**src/rtl/sm4_chain_seq_if.sv**
```systemverilog
// 128-bit valid/ready block stream used for the input and output sides of sm4_chain_seq.
// The master drives valid/data and the slave answers with ready.
interface sm4_chain_seq_if;
    logic         valid;
    logic         ready;
    logic [127:0] data;

    modport master (output valid, output data, input ready);
    modport slave  (input valid, input data, output ready);
endinterface

```
**src/rtl/sm4_chain_seq.sv**
```systemverilog
// ECB/CBC chaining sequencer wrapped around an external SM4 block core; one block in flight at a time.
// Optional core-done timeout is compiled in when the macro SM4_CHAIN_TMO_EN is defined.
module sm4_chain_seq #(
    parameter int CNT_W   = 32,
    parameter int TMO_CYC = 64
) (
    input  logic             io_mainClk,
    input  logic             resetCtrl_systemReset,
    input  logic             i_mode,
    input  logic             i_encrypt,
    input  logic [127:0]     i_iv,
    input  logic             i_iv_load,
    sm4_chain_seq_if.slave   s,
    output logic             core_start,
    output logic [127:0]     core_data,
    output logic             core_encrypt,
    input  logic             core_done,
    input  logic [127:0]     core_result,
    sm4_chain_seq_if.master  m,
    output logic             o_busy,
    output logic [CNT_W-1:0] o_block_cnt,
    output logic             o_err
);

    typedef enum logic [1:0] {IDLE, ISSUE, WAIT, OUT} state_t;

    state_t             state;
    state_t             state_nxt;
    logic [127:0]       chain;
    logic [127:0]       blk;
    logic [127:0]       core_data_r;
    logic [127:0]       m_data_r;
    logic               mode_r;
    logic               enc_r;
    logic [CNT_W-1:0]   cnt;
    logic               s_ready_c;
    logic               m_valid_c;
    logic               accept;
    logic               capture;
    logic               deliver;
    logic               iv_write;
    logic               tmo_hit;

    assign iv_write = (state == IDLE) && i_iv_load;
    assign accept   = s.valid && s_ready_c;
    assign capture  = (state == WAIT) && core_done;
    assign deliver  = m_valid_c && m.ready;

    always_ff @(posedge io_mainClk) begin
        if (resetCtrl_systemReset) begin
            state <= IDLE;
        end else begin
            state <= state_nxt;
        end
    end

    always_comb begin
        state_nxt  = state;
        s_ready_c  = 1'b0;
        m_valid_c  = 1'b0;
        core_start = 1'b0;
        o_busy     = 1'b1;
        case (state)
            IDLE: begin
                o_busy    = 1'b0;
                s_ready_c = !i_iv_load;
                if (s.valid && !i_iv_load) begin
                    state_nxt = ISSUE;
                end
            end
            ISSUE: begin
                core_start = 1'b1;
                state_nxt  = WAIT;
            end
            WAIT: begin
                // A result arriving in the last timeout cycle still wins.
                if (core_done) begin
                    state_nxt = OUT;
                end else if (tmo_hit) begin
                    state_nxt = IDLE;
                end
            end
            OUT: begin
                m_valid_c = 1'b1;
                if (m.ready) begin
                    state_nxt = IDLE;
                end
            end
            default: begin
                state_nxt = IDLE;
            end
        endcase
    end

    // Mode and direction are frozen at accept so mid-block input changes cannot disturb the chain.
    always_ff @(posedge io_mainClk) begin
        if (resetCtrl_systemReset) begin
            chain       <= '0;
            blk         <= '0;
            core_data_r <= '0;
            m_data_r    <= '0;
            mode_r      <= 1'b0;
            enc_r       <= 1'b0;
            cnt         <= '0;
        end else begin
            if (iv_write) begin
                chain <= i_iv;
            end
            if (accept) begin
                blk         <= s.data;
                mode_r      <= i_mode;
                enc_r       <= i_encrypt;
                core_data_r <= (i_mode && i_encrypt) ? (s.data ^ chain) : s.data;
            end
            if (capture) begin
                m_data_r <= (mode_r && !enc_r) ? (core_result ^ chain) : core_result;
                if (mode_r) begin
                    chain <= enc_r ? core_result : blk;
                end
            end
            if (deliver) begin
                cnt <= cnt + CNT_W'(1);
            end
        end
    end

`ifdef SM4_CHAIN_TMO_EN
    localparam int TMO_W    = $clog2(TMO_CYC + 1);
    localparam int TMO_LAST = (TMO_CYC > 1) ? (TMO_CYC - 2) : 0;

    logic [TMO_W-1:0] tmo_cnt;
    logic             err_r;

    // Counting starts on the first WAIT cycle, so the abort edge lands TMO_CYC edges after core_start.
    assign tmo_hit = (state == WAIT) && !core_done && (tmo_cnt == TMO_W'(TMO_LAST));

    always_ff @(posedge io_mainClk) begin
        if (resetCtrl_systemReset) begin
            tmo_cnt <= '0;
            err_r   <= 1'b0;
        end else begin
            if (state != WAIT) begin
                tmo_cnt <= '0;
            end else if (!tmo_hit) begin
                tmo_cnt <= tmo_cnt + TMO_W'(1);
            end
            if (tmo_hit) begin
                err_r <= 1'b1;
            end else if (iv_write) begin
                err_r <= 1'b0;
            end
        end
    end

    assign o_err = err_r;
`else
    assign tmo_hit = 1'b0;
    assign o_err   = 1'b0;
`endif

    assign s.ready      = s_ready_c;
    assign m.valid      = m_valid_c;
    assign m.data       = m_data_r;
    assign core_data    = core_data_r;
    assign core_encrypt = enc_r;
    assign o_block_cnt  = cnt;

endmodule

```
**src/flat_wrapper.sv**
```systemverilog
// flat-port wrapper written by rule: the top's interface ports become plain ports
module sm4_chain_seq_flat 
#(
    parameter int CNT_W   = 32,
    parameter int TMO_CYC = 64
)
  (io_mainClk, resetCtrl_systemReset, i_mode, i_encrypt, i_iv, i_iv_load, core_start, core_data, core_encrypt, core_done, core_result, o_busy, o_block_cnt, o_err, s_valid, s_data, s_ready, m_valid, m_data, m_ready);
  sm4_chain_seq_if s_i ();
  sm4_chain_seq_if m_i ();
  input  logic io_mainClk;
  input  logic resetCtrl_systemReset;
  input  logic i_mode;
  input  logic i_encrypt;
  input  logic [127:0] i_iv;
  input  logic i_iv_load;
  output logic core_start;
  output logic [127:0] core_data;
  output logic core_encrypt;
  input  logic core_done;
  input  logic [127:0] core_result;
  output logic o_busy;
  output logic [CNT_W-1:0] o_block_cnt;
  output logic o_err;
  input wire logic [$bits(s_i.valid)-1:0] s_valid;
  input wire logic [$bits(s_i.data)-1:0] s_data;
  output wire logic [$bits(s_i.ready)-1:0] s_ready;
  output wire logic [$bits(m_i.valid)-1:0] m_valid;
  output wire logic [$bits(m_i.data)-1:0] m_data;
  input wire logic [$bits(m_i.ready)-1:0] m_ready;
  assign s_i.valid = s_valid;
  assign s_i.data = s_data;
  assign s_ready = s_i.ready;
  assign m_valid = m_i.valid;
  assign m_data = m_i.data;
  assign m_i.ready = m_ready;
  sm4_chain_seq #(.CNT_W(CNT_W), .TMO_CYC(TMO_CYC)) u_core (.io_mainClk(io_mainClk), .resetCtrl_systemReset(resetCtrl_systemReset), .i_mode(i_mode), .i_encrypt(i_encrypt), .i_iv(i_iv), .i_iv_load(i_iv_load), .s(s_i), .core_start(core_start), .core_data(core_data), .core_encrypt(core_encrypt), .core_done(core_done), .core_result(core_result), .m(m_i), .o_busy(o_busy), .o_block_cnt(o_block_cnt), .o_err(o_err));
endmodule
```
**config.mk**
```make
export PLATFORM = asap7
export DESIGN_NAME = sm4_chain_seq_flat
export DESIGN_NICKNAME = d
export VERILOG_FILES = /design/src/rtl/sm4_chain_seq_if.sv /design/src/rtl/sm4_chain_seq.sv /design/src/flat_wrapper.sv
export SDC_FILE = /design/constraint.sdc
export NUM_CORES = 1
export LEC_CHECK = 0
export BUFFER_PORTS_ARGS = -buffer_cell BUFx2_ASAP7_75t_R
export CAP_MARGIN = 20
export CORE_MARGIN = 2
export CORE_UTILIZATION = 51
export CORNER = BC
export CTS_CLUSTER_SIZE = 25
export DETAILED_ROUTE_END_ITERATION = 6
export PLACE_DENSITY_LB_ADDON = 0.25
export SYNTH_ARGS = -nofsm -noshare
export SYNTH_HDL_FRONTEND = slang
export SYNTH_SLANG_ARGS = --single-unit
export TNS_END_PERCENT = 10
```
**constraint.sdc**
```tcl
# times in ps, capacitances in fF
create_clock -name io_mainClk -period 190 [get_ports io_mainClk]
set_input_delay 9.5 -clock io_mainClk [delete_from_list [all_inputs] [get_ports io_mainClk]]
set_output_delay 9.5 -clock io_mainClk [all_outputs]
set_load 10 [all_outputs]
```
# [After elaboration in Yosys (flattened, before gate mapping)]
# Index checks and enable logic that the tools add are counted.
[word_totals] ff_bits=548 wordCells=42 in_bits=392 out_inout_bits=294
[op_classes] n_eq_ne=6 n_reduce_logical=11 add_sub_neg=1 bitwise_logic=2 mux=14
[op_table] op="two-way mux 128 bit" n=6
[op_table] op="XOR 128 bit" n=2
[op_table] op="adder 32 x 1 -> 32 bit, second input constant" n=1
[op_table] op="case mux 2 bit (4 select lines)" n=1
[op_table] op="logical AND 1 bit" n=7
[op_table] op="two-way mux 2 bit" n=3
[op_table] op="!= test 2 bit, second input constant" n=3
[op_table] op="== test 2 bit, second input constant" n=2
[op_table] op="two-way mux 1 bit" n=4
[op_table] op="AND reduction 3 bit" n=1
[op_table] op="== test 2 x 1 -> 1 bit, second input constant" n=1
[op_table] op="logical NOT 1 bit" n=2
[op_table] op="logical NOT 2 bit" n=1

# [Depth between registers and ports, before layout]
# Gate-level depths: netlist (run 1).
[depth] depth_word=5 ltp_mapped=8 mapped_depth_nobuf=6

# [Worst setup path after synthesis (run 1)]
# OpenSTA, ideal clock, no wires.
[synth_path] path_kind="register to register" start="register u_core.state[1]" end="register u_core.core_data_r[100], in the netlist u_core.core_data[100]" path_slack_ps=-32.7 t_required_ps=174.8 arrival_ps=207.5 setup_time_ps=15.2 stages_incl_launch_ff=7 period_less_slack_ps=222.7 n_path_buf=2 path_cell_list="DFFHQNx1 NAND2x2 NOR2x1 NAND2x1 BUFx2 BUFx2 OA211x2"
[synth_via] elab_chain_len=3
[synth_lines] item="start: declaration" line_no="sm4_chain_seq.sv:27" rtl="state_t state;"
[synth_lines] item="start signal: assignment" line_no="sm4_chain_seq.sv:53" rtl="state <= state_nxt;"
[synth_lines] item="logical NOT 2 bit" line_no="sm4_chain_seq.sv:63" rtl="case (state)"
[synth_lines] item="two-way mux 1 bit" line_no="sm4_chain_seq.sv:63"
[synth_lines] item="logical AND 1 bit" line_no="sm4_chain_seq.sv:45" rtl="assign accept = s.valid && s_ready_c;"
[synth_lines] item="end signal: assignment" line_no="sm4_chain_seq.sv:113" rtl="core_data_r <= (i_mode && i_encrypt) ? (s.data ^ chain) : s.data;"
[synth_lines] item="end: declaration" line_no="sm4_chain_seq.sv:31" rtl="logic [127:0] core_data_r;"
# No other way between the ends.
# A chain may end at the register's enable or synchronous reset.

# [Worst setup path after layout (run 1)]
[layout_path] start="register u_core.state[1]" end="register u_core.core_data_r[59], in the netlist u_core.core_data[59]"
# Same word-level chain as after synthesis.

==> flow_summary.json, run 1 <==
{
  "timing.rr.end": "u_core.core_data[59]",
  "start_util": 0.514,
  "drc_errors": 0,
  "synth.largest_area_cell": "DFFHQNx1",
  "die_w_um": 32.8,
  "grt_remaining_overflow": 0,
  "layout-drive-gt1-share": 0.663,
  "synth.avg_cell_area_sq_um": 0.133,
  "postRouteAntennaNets": 0,
  "num-nets-final": 5994,
  "relSlewSlack": 0.628,
  "m4_usage": 0.0510,
  "ctsHtreeMaxLevel": 1,
  "outcome": "complete, but fails checks",
  "combinationalPowerShare": 0.307,
  "drt_first_pass_iters": 5,
  "drt-initial-drc-count": 1067,
  "gp_congestion": 0.599,
  "timing.final.ws_setup_ps": -39.9,
  "regToRegSetupSlack_ps": -40,
  "cp_max_fo": 35,
  "hold_slack_ps": 1.07,
  "root_buffer": "BUFx8",
  "diodes": 0,
  "grt_use_m2": 0.317,
  "rows": 106,
  "clk_latency_ps": 81,
  "ios": 686,
  "required_ps": 256,
  "peakVddDrop_uv": 10400,
  "dp.cells": 4071,
  "cts_tree": "done",
  "crit_path_end_kind": "flop",
  "hold_class": "input pin to flop",
  "crit_arrival_ps": 295,
  "ys_seq_area_frac": 0.378,
  "multi_input_area_sq_um": 229,
  "grt_pass1_vias": 33900,
  "vias": 45200,
  "min_to": "u_core.chain[35]",
  "drt-vias-per-instance": 7.67,
  "start_kind": "flop",
  "p_per_area_nw_per_um2": 19500,
  "violations": "negative setup slack",
  "whs_path_depth": 7,
  "r2r_cells": 9,
  "finalNonFillerCells": 5891,
  "dieArea_sq_um": 1070,
  "pwr-share-seq": 0.400,
  "synth_top_area_frac": 0.378,
  "grt-busiest-layer": "M2",
  "cp-startpoint": "u_core.state[1]",
  "max_freq_mhz": 4350,
  "yosys-top-cells-area": "DFFHQNx1 38%, OA211x2 13%, NAND2x1 10%",
  "final-hold-violation-count": 0,
  "power.switching_mw": 3.79,
  "synth_fp_nets": 3580,
  "core_sq_um": 822,
  "grt_max_degree": 85,
  "critical_path_class": "flop to flop",
  "worstReg2RegStart": "u_core.state[1]",
  "fin_util": 0.775,
  "p_int_mw": 8.61,
  "grt_setup_unrepaired": "true",
  "clock_sinks": 548,
  "synth_cells": 3188,
  "finClkSkew_ps": 10.5,
  "min_period_ps": 230,
  "finalMaxSlewViolations": 0,
  "drt-wirelength-per-cell_um": 2.99,
  "use_m3": 0.288,
  "clockBufferDepth": 3,
  "power_leakage_nw": 442,
  "grt_pass1_wl_mm": 19.8,
  "port_buffers": 684,
  "die_h_um": 32.8,
  "finalSetupTns_ps": -11806,
  "tightest_slew_ps": 119,
  "swShare": 0.306,
  "finalInstanceArea_sq_um": 637,
  "clkTransAtPathRegs_ps": 16,
  "regArea_sq_um": 160,
  "synth_area_sq_um": 423,
  "dp_slack_ps": -19.6,
  "cap_violations": 0,
  "cts_buffers": 30,
  "yosys_warnings": 1,
  "ys_types": 31,
  "hpwl_mm": 9.30,
  "post_dp_cell_area_sq_um": 486,
  "ys_ff_latch": 548,
  "finalCritPeriodShare": 1.21,
  "p_clk_frac": 0.293,
  "hold_start": "i_iv[35]",
  "grt_use_total": 0.144,
  "p_total_mw": 12.4,
  "area_growth_pct": 50.8,
  "wirelength_mm": 17.6,
  "fill_cells": 2873,
  "setup_violations": 541
}
[timing repair]
action | 4_1_cts | 5_1_grt
pin swaps | 57 | 27
cloned | 10 | 8
setup endpoints to repair | 375 | 543
resized for setup | 95 | 53
setup buffers | 12 | 12
hold buffers | 832 | 891
endpoints found under the hold margin | 528 | 378
[sequential cells by signal, indices dropped and copies added (netlist names)]
| name | cells |
|---|---|
| u_core.chain | 128 |
| u_core.o_block_cnt | 32 |
| u_core.core_data | 128 |
| u_core.m.data | 128 |
| u_core.state | 2 |
| u_core.mode_r | 1 |
| u_core.blk | 128 |
| u_core.core_encrypt | 1 |
[cells in the mapped netlist]
cell,instances
AND2x2,16
AND2x4,2
AND3x1,16
AO21x1,131
AOI211x1,92
AOI21x1,38
AOI22x1,36
BUFx2,283
BUFx3,9
BUFx6f,1
DFFHQNx1,548
INVx1,294
NAND2x1,485
NAND2x2,1
NOR2x1,3
NOR3x1,1
OA211x2,479
OA21x2,91
OAI21x1,46
OR2x2,133
OR2x4,1
OR3x1,181
OR3x2,1
OR4x1,15
OR4x2,1
OR5x1,10
OR5x2,1
TIELOx1,1
XNOR2x1,11
XNOR2x2,260
XOR2x2,1
[layout by cell type (no fill, tap or decap), types with 14 or more instances in the layout]
master	synthesis	routed
BUFx2	283	2398
DFFHQNx1	548	546
NAND2x1	485	483
OA211x2	479	479
INVx1	294	291
XNOR2x2	260	260
OR3x1	181	180
AO21x1	131	131
OR2x2	133	131
BUFx3	9	124
BUFx6f	1	99
AOI211x1	92	92
OA21x2	91	91
OAI21x1	46	46
BUFx12f	0	45
AOI21x1	38	38
AOI22x1	36	36
BUFx16f	0	28
AND2x2	16	16
OR4x1	15	15
AND3x1	16	15
BUFx4f	0	14
[power groups by stage]
stage / logic, mW / registers (mW) / clock network [mW]
after CTS: 3.19 / 4.95 / 3.58
after detailed placement: 2.75 / 5.08 / 0
after floorplan: 2.07 / 5.06 / 0
after global routing: 3.89 / 4.96 / 3.71
final: 3.81 / 4.96 / 3.63
after global placement: 2.74 / 5.08 / 0
[worst max path at each step]
stage,end,cells after the start
6_report,u_core.core_data[59],9
5_1_grt,u_core.blk[67],12
4_1_cts,s_ready,6
3_5_place_dp,u_core.chain[110],7
3_3_place_gp,u_core.chain[109],7
2_1_floorplan,u_core.o_block_cnt[20],6
[metal layers]
| layer | share of wire | wire length, um |
|---|---|---|
| M6 | 0.00057 | 10 |
| M2 | 0.28 | 4870 |
| M3 | 0.50 | 8760 |
| M5 | 0.079 | 1390 |
| M7 | 0.00068 | 12 |
| M4 | 0.14 | 2540 |
[worst max-delay path, cell delays in order (launching register included)]
cell and delay (ps):
DFFHQNx2 45, BUFx6f 16, NAND2x2 10, NOR2x2 11, BUFx3 15, BUFx6f 12, NAND2x2 13, BUFx6f 18
BUFx24 27, OA211x2 30
[cells by family after synthesis]
logic type                Yosys count  synth area share
xor gates and xnor gates          272             0.104
and+or+nand+nor                   867             0.182
buffers and inverters             587            0.0815
AOI/OAI and AO/OA                 913             0.255
DFF                               548             0.378
other                               1          0.000104
[cell type report]
cell class                      count  area share
Tap cell                          266      0.0122
Tie cell                            1   0.0000686
Inverter                          294      0.0203
Timing Repair Buffer             2675       0.336
Clock buffer                       52      0.0206
Clock inverter                      3    0.000572
Sequential cell                   548       0.251
Multi-Input combinational cell   2052       0.359
(Power assumes the default switching activity.)
==> run 2, diff against run 1 <==
--- a/config.mk
+++ b/config.mk
@@ -7,8 +7,10 @@
 export LEC_CHECK = 0
 export BUFFER_PORTS_ARGS = -buffer_cell BUFx2_ASAP7_75t_R
 export CAP_MARGIN = 20
+export CELL_PAD_IN_SITES_DETAIL_PLACEMENT = 0
+export CELL_PAD_IN_SITES_GLOBAL_PLACEMENT = 2
 export CORE_MARGIN = 2
-export CORE_UTILIZATION = 51
+export CORE_UTILIZATION = 33
 export CORNER = BC
 export CTS_CLUSTER_SIZE = 25
 export DETAILED_ROUTE_END_ITERATION = 6
==> flow_summary.json, run 2 (same netlist as run 1, synthesis figures left out) <==
{
  "rows": 131,
  "max_freq_mhz": 4420,
  "cts_buffers": 34,
  "gp_congestion": 0.564,
  "postRouteAntennaNets": 0,
  "whs_path_depth": 8,
  "setup_violations": 539,
  "core_sq_um": 1260,
  "start_kind": "flop",
  "hold_slack_ps": 3.15,
  "port_buffers": 684,
  "p_per_area_nw_per_um2": 19800,
  "fin_util": 0.503,
  "timing.rr.end": "u_core.m.data[114]",
  "crit_path_end_kind": "flop",
  "required_ps": 254,
  "finClkSkew_ps": 7.63,
  "hold_class": "input pin to flop",
  "dieArea_sq_um": 1580,
  "power_leakage_nw": 441,
  "ctsHtreeMaxLevel": 2,
  "vias": 39900,
  "dp.cells": 4178,
  "num-nets-final": 5904,
  "regToRegSetupSlack_ps": -36,
  "layout_common_cells": "2241 x BUFx2, 545 x DFFHQNx1, 482 x NAND2x1",
  "finalCritPeriodShare": 1.19,
  "ios": 686,
  "grt_pass1_vias": 32900,
  "tightest_slew_ps": 116,
  "p_total_mw": 12.6,
  "die_w_um": 39.8,
  "drt-vias-per-instance": 6.80,
  "layout_commonest_cell": "BUFx2",
  "crit_chain": "BUFx3 -> BUFx6f -> OR3x4 -> BUFx6f -> BUFx6f -> BUFx6f -> NAND2x1 -> OA211x2",
  "grt_setup_unrepaired": "true",
  "layout-drive-gt1-share": 0.658,
  "min_period_ps": 226,
  "min_to": "u_core.chain[104]",
  "timing.final.ws_setup_ps": -36.4,
  "clkTransAtPathRegs_ps": 14,
  "grt_use_total": 0.104,
  "post_dp_cell_area_sq_um": 491,
  "area_growth_pct": 50.4,
  "finalNonFillerCells": 5865,
  "drt_first_pass_iters": 4,
  "hold_start": "core_result[104]",
  "grt_remaining_overflow": 0,
  "finalInstanceArea_sq_um": 636,
  "hpwl_mm": 10.8,
  "diodes": 0,
  "outcome": "complete, but fails checks",
  "cpPeakStageDelay_ps": 42,
  "start_util": 0.335,
  "peakVddDrop_uv": 8130,
  "critical_path_class": "flop to flop",
  "crit_top_cell": "BUFx6f",
  "crit_arrival_ps": 290,
  "grt_pass1_wl_mm": 20.5,
  "die_h_um": 39.8,
  "grt_max_degree": 54,
  "final-hold-violation-count": 0,
  "violations": "negative setup slack",
  "clk_latency_ps": 75,
  "cts_tree": "done",
  "relSlewSlack": 0.638,
  "root_buffer": "BUFx8",
  "drt-wirelength-per-cell_um": 2.58,
  "drc_errors": 0,
  "finalMaxSlewViolations": 0,
  "cap_violations": 0,
  "drt-initial-drc-count": 604,
  "worstReg2RegStart": "u_core.state[1]",
  "clockBufferDepth": 3,
  "r2r_cells": 8,
  "wirelength_mm": 15.1,
  "clock_sinks": 548,
  "cp_max_fo": 20,
  "cp_slowest_cell": "DFFHQNx2"
}
[run 2: changes by cell type in the layout (fill, tap and decap cells not counted), sizes merged]
| cell | delta |
|---|---|
| CKINVDC | +1 |
| BUF | -89 |
| INV | -1 |
| OR2 | +1 |
[run 2: how the worst max path moves through the flow]
stage,from,end,slack [ps],cells after the start
3_3_place_gp,u_core.state[0],u_core.chain[109],-29,7
6_report,u_core.state[1],u_core.m.data[114],-36,8
3_5_place_dp,u_core.state[0],u_core.chain[109],-29,7
2_1_floorplan,u_core.o_block_cnt[4],u_core.o_block_cnt[20],-19,6
4_1_cts,u_core.state[1],s_ready,-29,6
5_1_grt,u_core.state[1],u_core.chain[48],-40,8
[run 2: power by group]
group | total, mW | switching, mW | internal (mW)
Sequential | 4.95 | 0.190 | 4.76
Combinational | 3.66 | 1.78 | 1.88
Clock | 4.00 | 1.71 | 2.29
Total | 12.6 | 3.68 | 8.94
[run 2: layout make-up]
cell class	instances	area (sq um)
Tap cell	328	9.56
Clock buffer	58	15.5
Clock inverter	3	0.510
Inverter	294	13.0
Timing Repair Buffer	2580	208
Tie cell	1	0.0437
Sequential cell	548	160
Fill cell	6561	627
Multi-Input combinational cell	2053	229
[run 2: what timing repair did]
action | 4_1_cts | 5_1_grt
cloned | 8 | 5
endpoints found under the setup margin | 448 | 551
pin swaps | 36 | 32
hold endpoints to repair | 528 | 364
setup buffers | 22 | 25
hold buffers | 854 | 716
gates resized for setup | 101 | 80
[run 2: through the flow]
stage                     TNS, ps  setup slack [ps]
after floorplan             -5169             -19.4
after global placement      -5512             -29.2
after detailed placement    -5586             -29.1
after CTS                   -8068             -29.0
after global routing       -13748             -40.1
final                      -10889             -36.4
[run 2: per-layer routing]
layer	track usage	vias up	wire [um]
M7	0	-	0
M6	0	0	0
M5	0.0354	0	810
M4	0.0325	513	1380
M3	0.201	2196	7020
M2	0.241	21700	5910
M1	-	15400	-
[run 2: worst max-delay path: cells and delay by family (launching register included)]
family	cells	cell delay, ps
buffers and inverters	5	82
AND/OR/NAND/NOR	2	53
flip-flops	1	42
AO/OA/AOI/OAI	1	21
==> run 3, diff against run 2 <==
--- a/config.mk
+++ b/config.mk
@@ -9,7 +9,7 @@
 export CAP_MARGIN = 20
 export CELL_PAD_IN_SITES_DETAIL_PLACEMENT = 0
 export CELL_PAD_IN_SITES_GLOBAL_PLACEMENT = 2
-export CORE_MARGIN = 2
+export CORE_MARGIN = 1.5
 export CORE_UTILIZATION = 33
 export CORNER = BC
 export CTS_CLUSTER_SIZE = 25
==> flow_summary.json, run 3 (same netlist as run 1, synthesis figures left out) <==
{
  "tightest_slew_ps": 225,
  "vias": 39600,
  "post_dp_cell_area_sq_um": 489,
  "clk_latency_ps": 74,
  "cp_max_fo": 14,
  "wl_m2_mm": 5.93,
  "wl_m3_mm": 7.01,
  "cts_tree": "done",
  "multi_input_area_sq_um": 229,
  "cts_buffers": 34,
  "layout_commonest_cell": "BUFx2",
  "regArea_sq_um": 160,
  "wirelength_mm": 14.9,
  "finClkSkew_ps": 8.06,
  "violations": "negative setup slack",
  "hold_class": "input pin to flop",
  "num-nets-final": 5859,
  "required_ps": 253,
  "finalCritPeriodShare": 1.12,
  "drt-wirelength-per-cell_um": 2.56,
  "drt-vias-per-instance": 6.80,
  "layout-drive-gt1-share": 0.655,
  "finalInstanceArea_sq_um": 630,
  "final-hold-violation-count": 0,
  "clkTransAtPathRegs_ps": 13,
  "grt_remaining_overflow": 0,
  "crit_top_cell": "BUFx6f",
  "critical_path_class": "flop to flop",
  "ios": 686,
  "max_freq_mhz": 4700,
  "hpwl_mm": 10.4,
  "rows": 132,
  "clock_sinks": 548,
  "core_sq_um": 1270,
  "outcome": "complete, but fails checks",
  "cp_slowest_cell": "DFFHQNx2",
  "relSlewSlack": 0.298,
  "gp_congestion": 0.554,
  "crit_family": "buffers and inverters",
  "crit_arrival_ps": 276,
  "layout_common_cells": "2241 x BUFx2, 545 x DFFHQNx1, 480 x NAND2x1",
  "regToRegSetupSlack_ps": -23,
  "diodes": 0,
  "drc_errors": 0,
  "finalMaxSlewViolations": 0,
  "power_leakage_nw": 435,
  "timing.final.ws_setup_ps": -22.9,
  "grt_max_degree": 112,
  "path_buf_inv": 5,
  "dieArea_sq_um": 1500,
  "drt-initial-drc-count": 628,
  "start_util": 0.332,
  "clockBufferDepth": 3,
  "crit_chain": "BUFx6f -> NAND2x2 -> NOR2x2 -> BUFx6f -> NAND2x2 -> BUFx6f -> BUFx4f -> BUFx12f -> OR2x2 -> OA211x2",
  "die_h_um": 38.8,
  "p_per_area_nw_per_um2": 19500,
  "grt_setup_unrepaired": "true",
  "cpPeakStageDelay_ps": 45,
  "wl_m4_mm": 1.30,
  "finalSetupTns_ps": -6989,
  "port_buffers": 684,
  "grt_pass1_wl_mm": 20.4,
  "min_period_ps": 213,
  "cap_violations": 0,
  "ctsHtreeMaxLevel": 2,
  "start_kind": "flop",
  "fill_cells": 6669,
  "crit_path_end_kind": "flop",
  "grt_use_total": 0.108,
  "die_w_um": 38.8,
  "postRouteAntennaNets": 0,
  "drt_first_pass_iters": 4,
  "hold_slack_ps": 4.32,
  "root_buffer": "BUFx8",
  "peakVddDrop_uv": 7670,
  "area_growth_pct": 49.1,
  "grt_pass1_vias": 33100,
  "setup_violations": 524
}
[run 3: what timing repair did]
item                                    4_1_cts  5_1_grt
hold buffers                                852      709
gates cloned                                 11        6
setup buffers                                21        6
hold endpoints to repair                    527      351
endpoints found under the setup margin      492      544
pin swaps                                    54       22
resized for setup                           118       36
[run 3: layer usage]
layer  track usage  part of all wire  vias to the layer above
M6        0.000203                 0                        0
M1               -                 -                    15300
M2           0.254              0.40                    21600
M5          0.0295             0.043                        2
M3           0.210              0.47                     2173
M7               0                 0                        -
M4          0.0340             0.087                      511
[run 3: worst reg2reg max path: stages (launching register included)]
cell and delay (ps):
DFFHQNx2 45, BUFx6f 17, NAND2x2 11, NOR2x2 13, BUFx6f 15, NAND2x2 12, BUFx6f 15, BUFx4f 22
BUFx12f 18, OR2x2 18, OA211x2 19
[run 3: per-stage QoR]
step                setup WS [ps]  utilization  power [mW]  instances
floorplan                   -19.4            -        7.13       3188
global placement            -27.8        0.384        7.89       4159
detailed placement          -29.4        0.384        7.89       4159
CTS                         -20.7        0.452        12.0       5103
global route                -29.5        0.494        12.6       5822
finish                      -22.9        0.494        12.3       5822
[run 3: power breakdown]
part,internal [mW],switching [mW]
logic,1.88,1.77
registers,4.76,0.194
clock network,1.99,1.70
[run 3: path summary, 6_finish.rpt]
check	startpoint	endpoint	depth (start not counted)
min reg2reg	u_core.blk[9]	u_core.chain[9]	2
max	u_core.state[1]	u_core.core_encrypt	10
min	i_iv[1]	u_core.chain[1]	7
max reg2reg	u_core.state[1]	u_core.core_encrypt	10
[run 3: cell type report]
class	count	share of cell area
Tap cell	331	0.0153
Timing Repair Buffer	2535	0.323
Tie cell	1	0.0000694
Clock inverter	6	0.00162
Inverter	294	0.0206
Multi-Input combinational cell	2053	0.364
Clock buffer	54	0.0215
Sequential cell	548	0.254
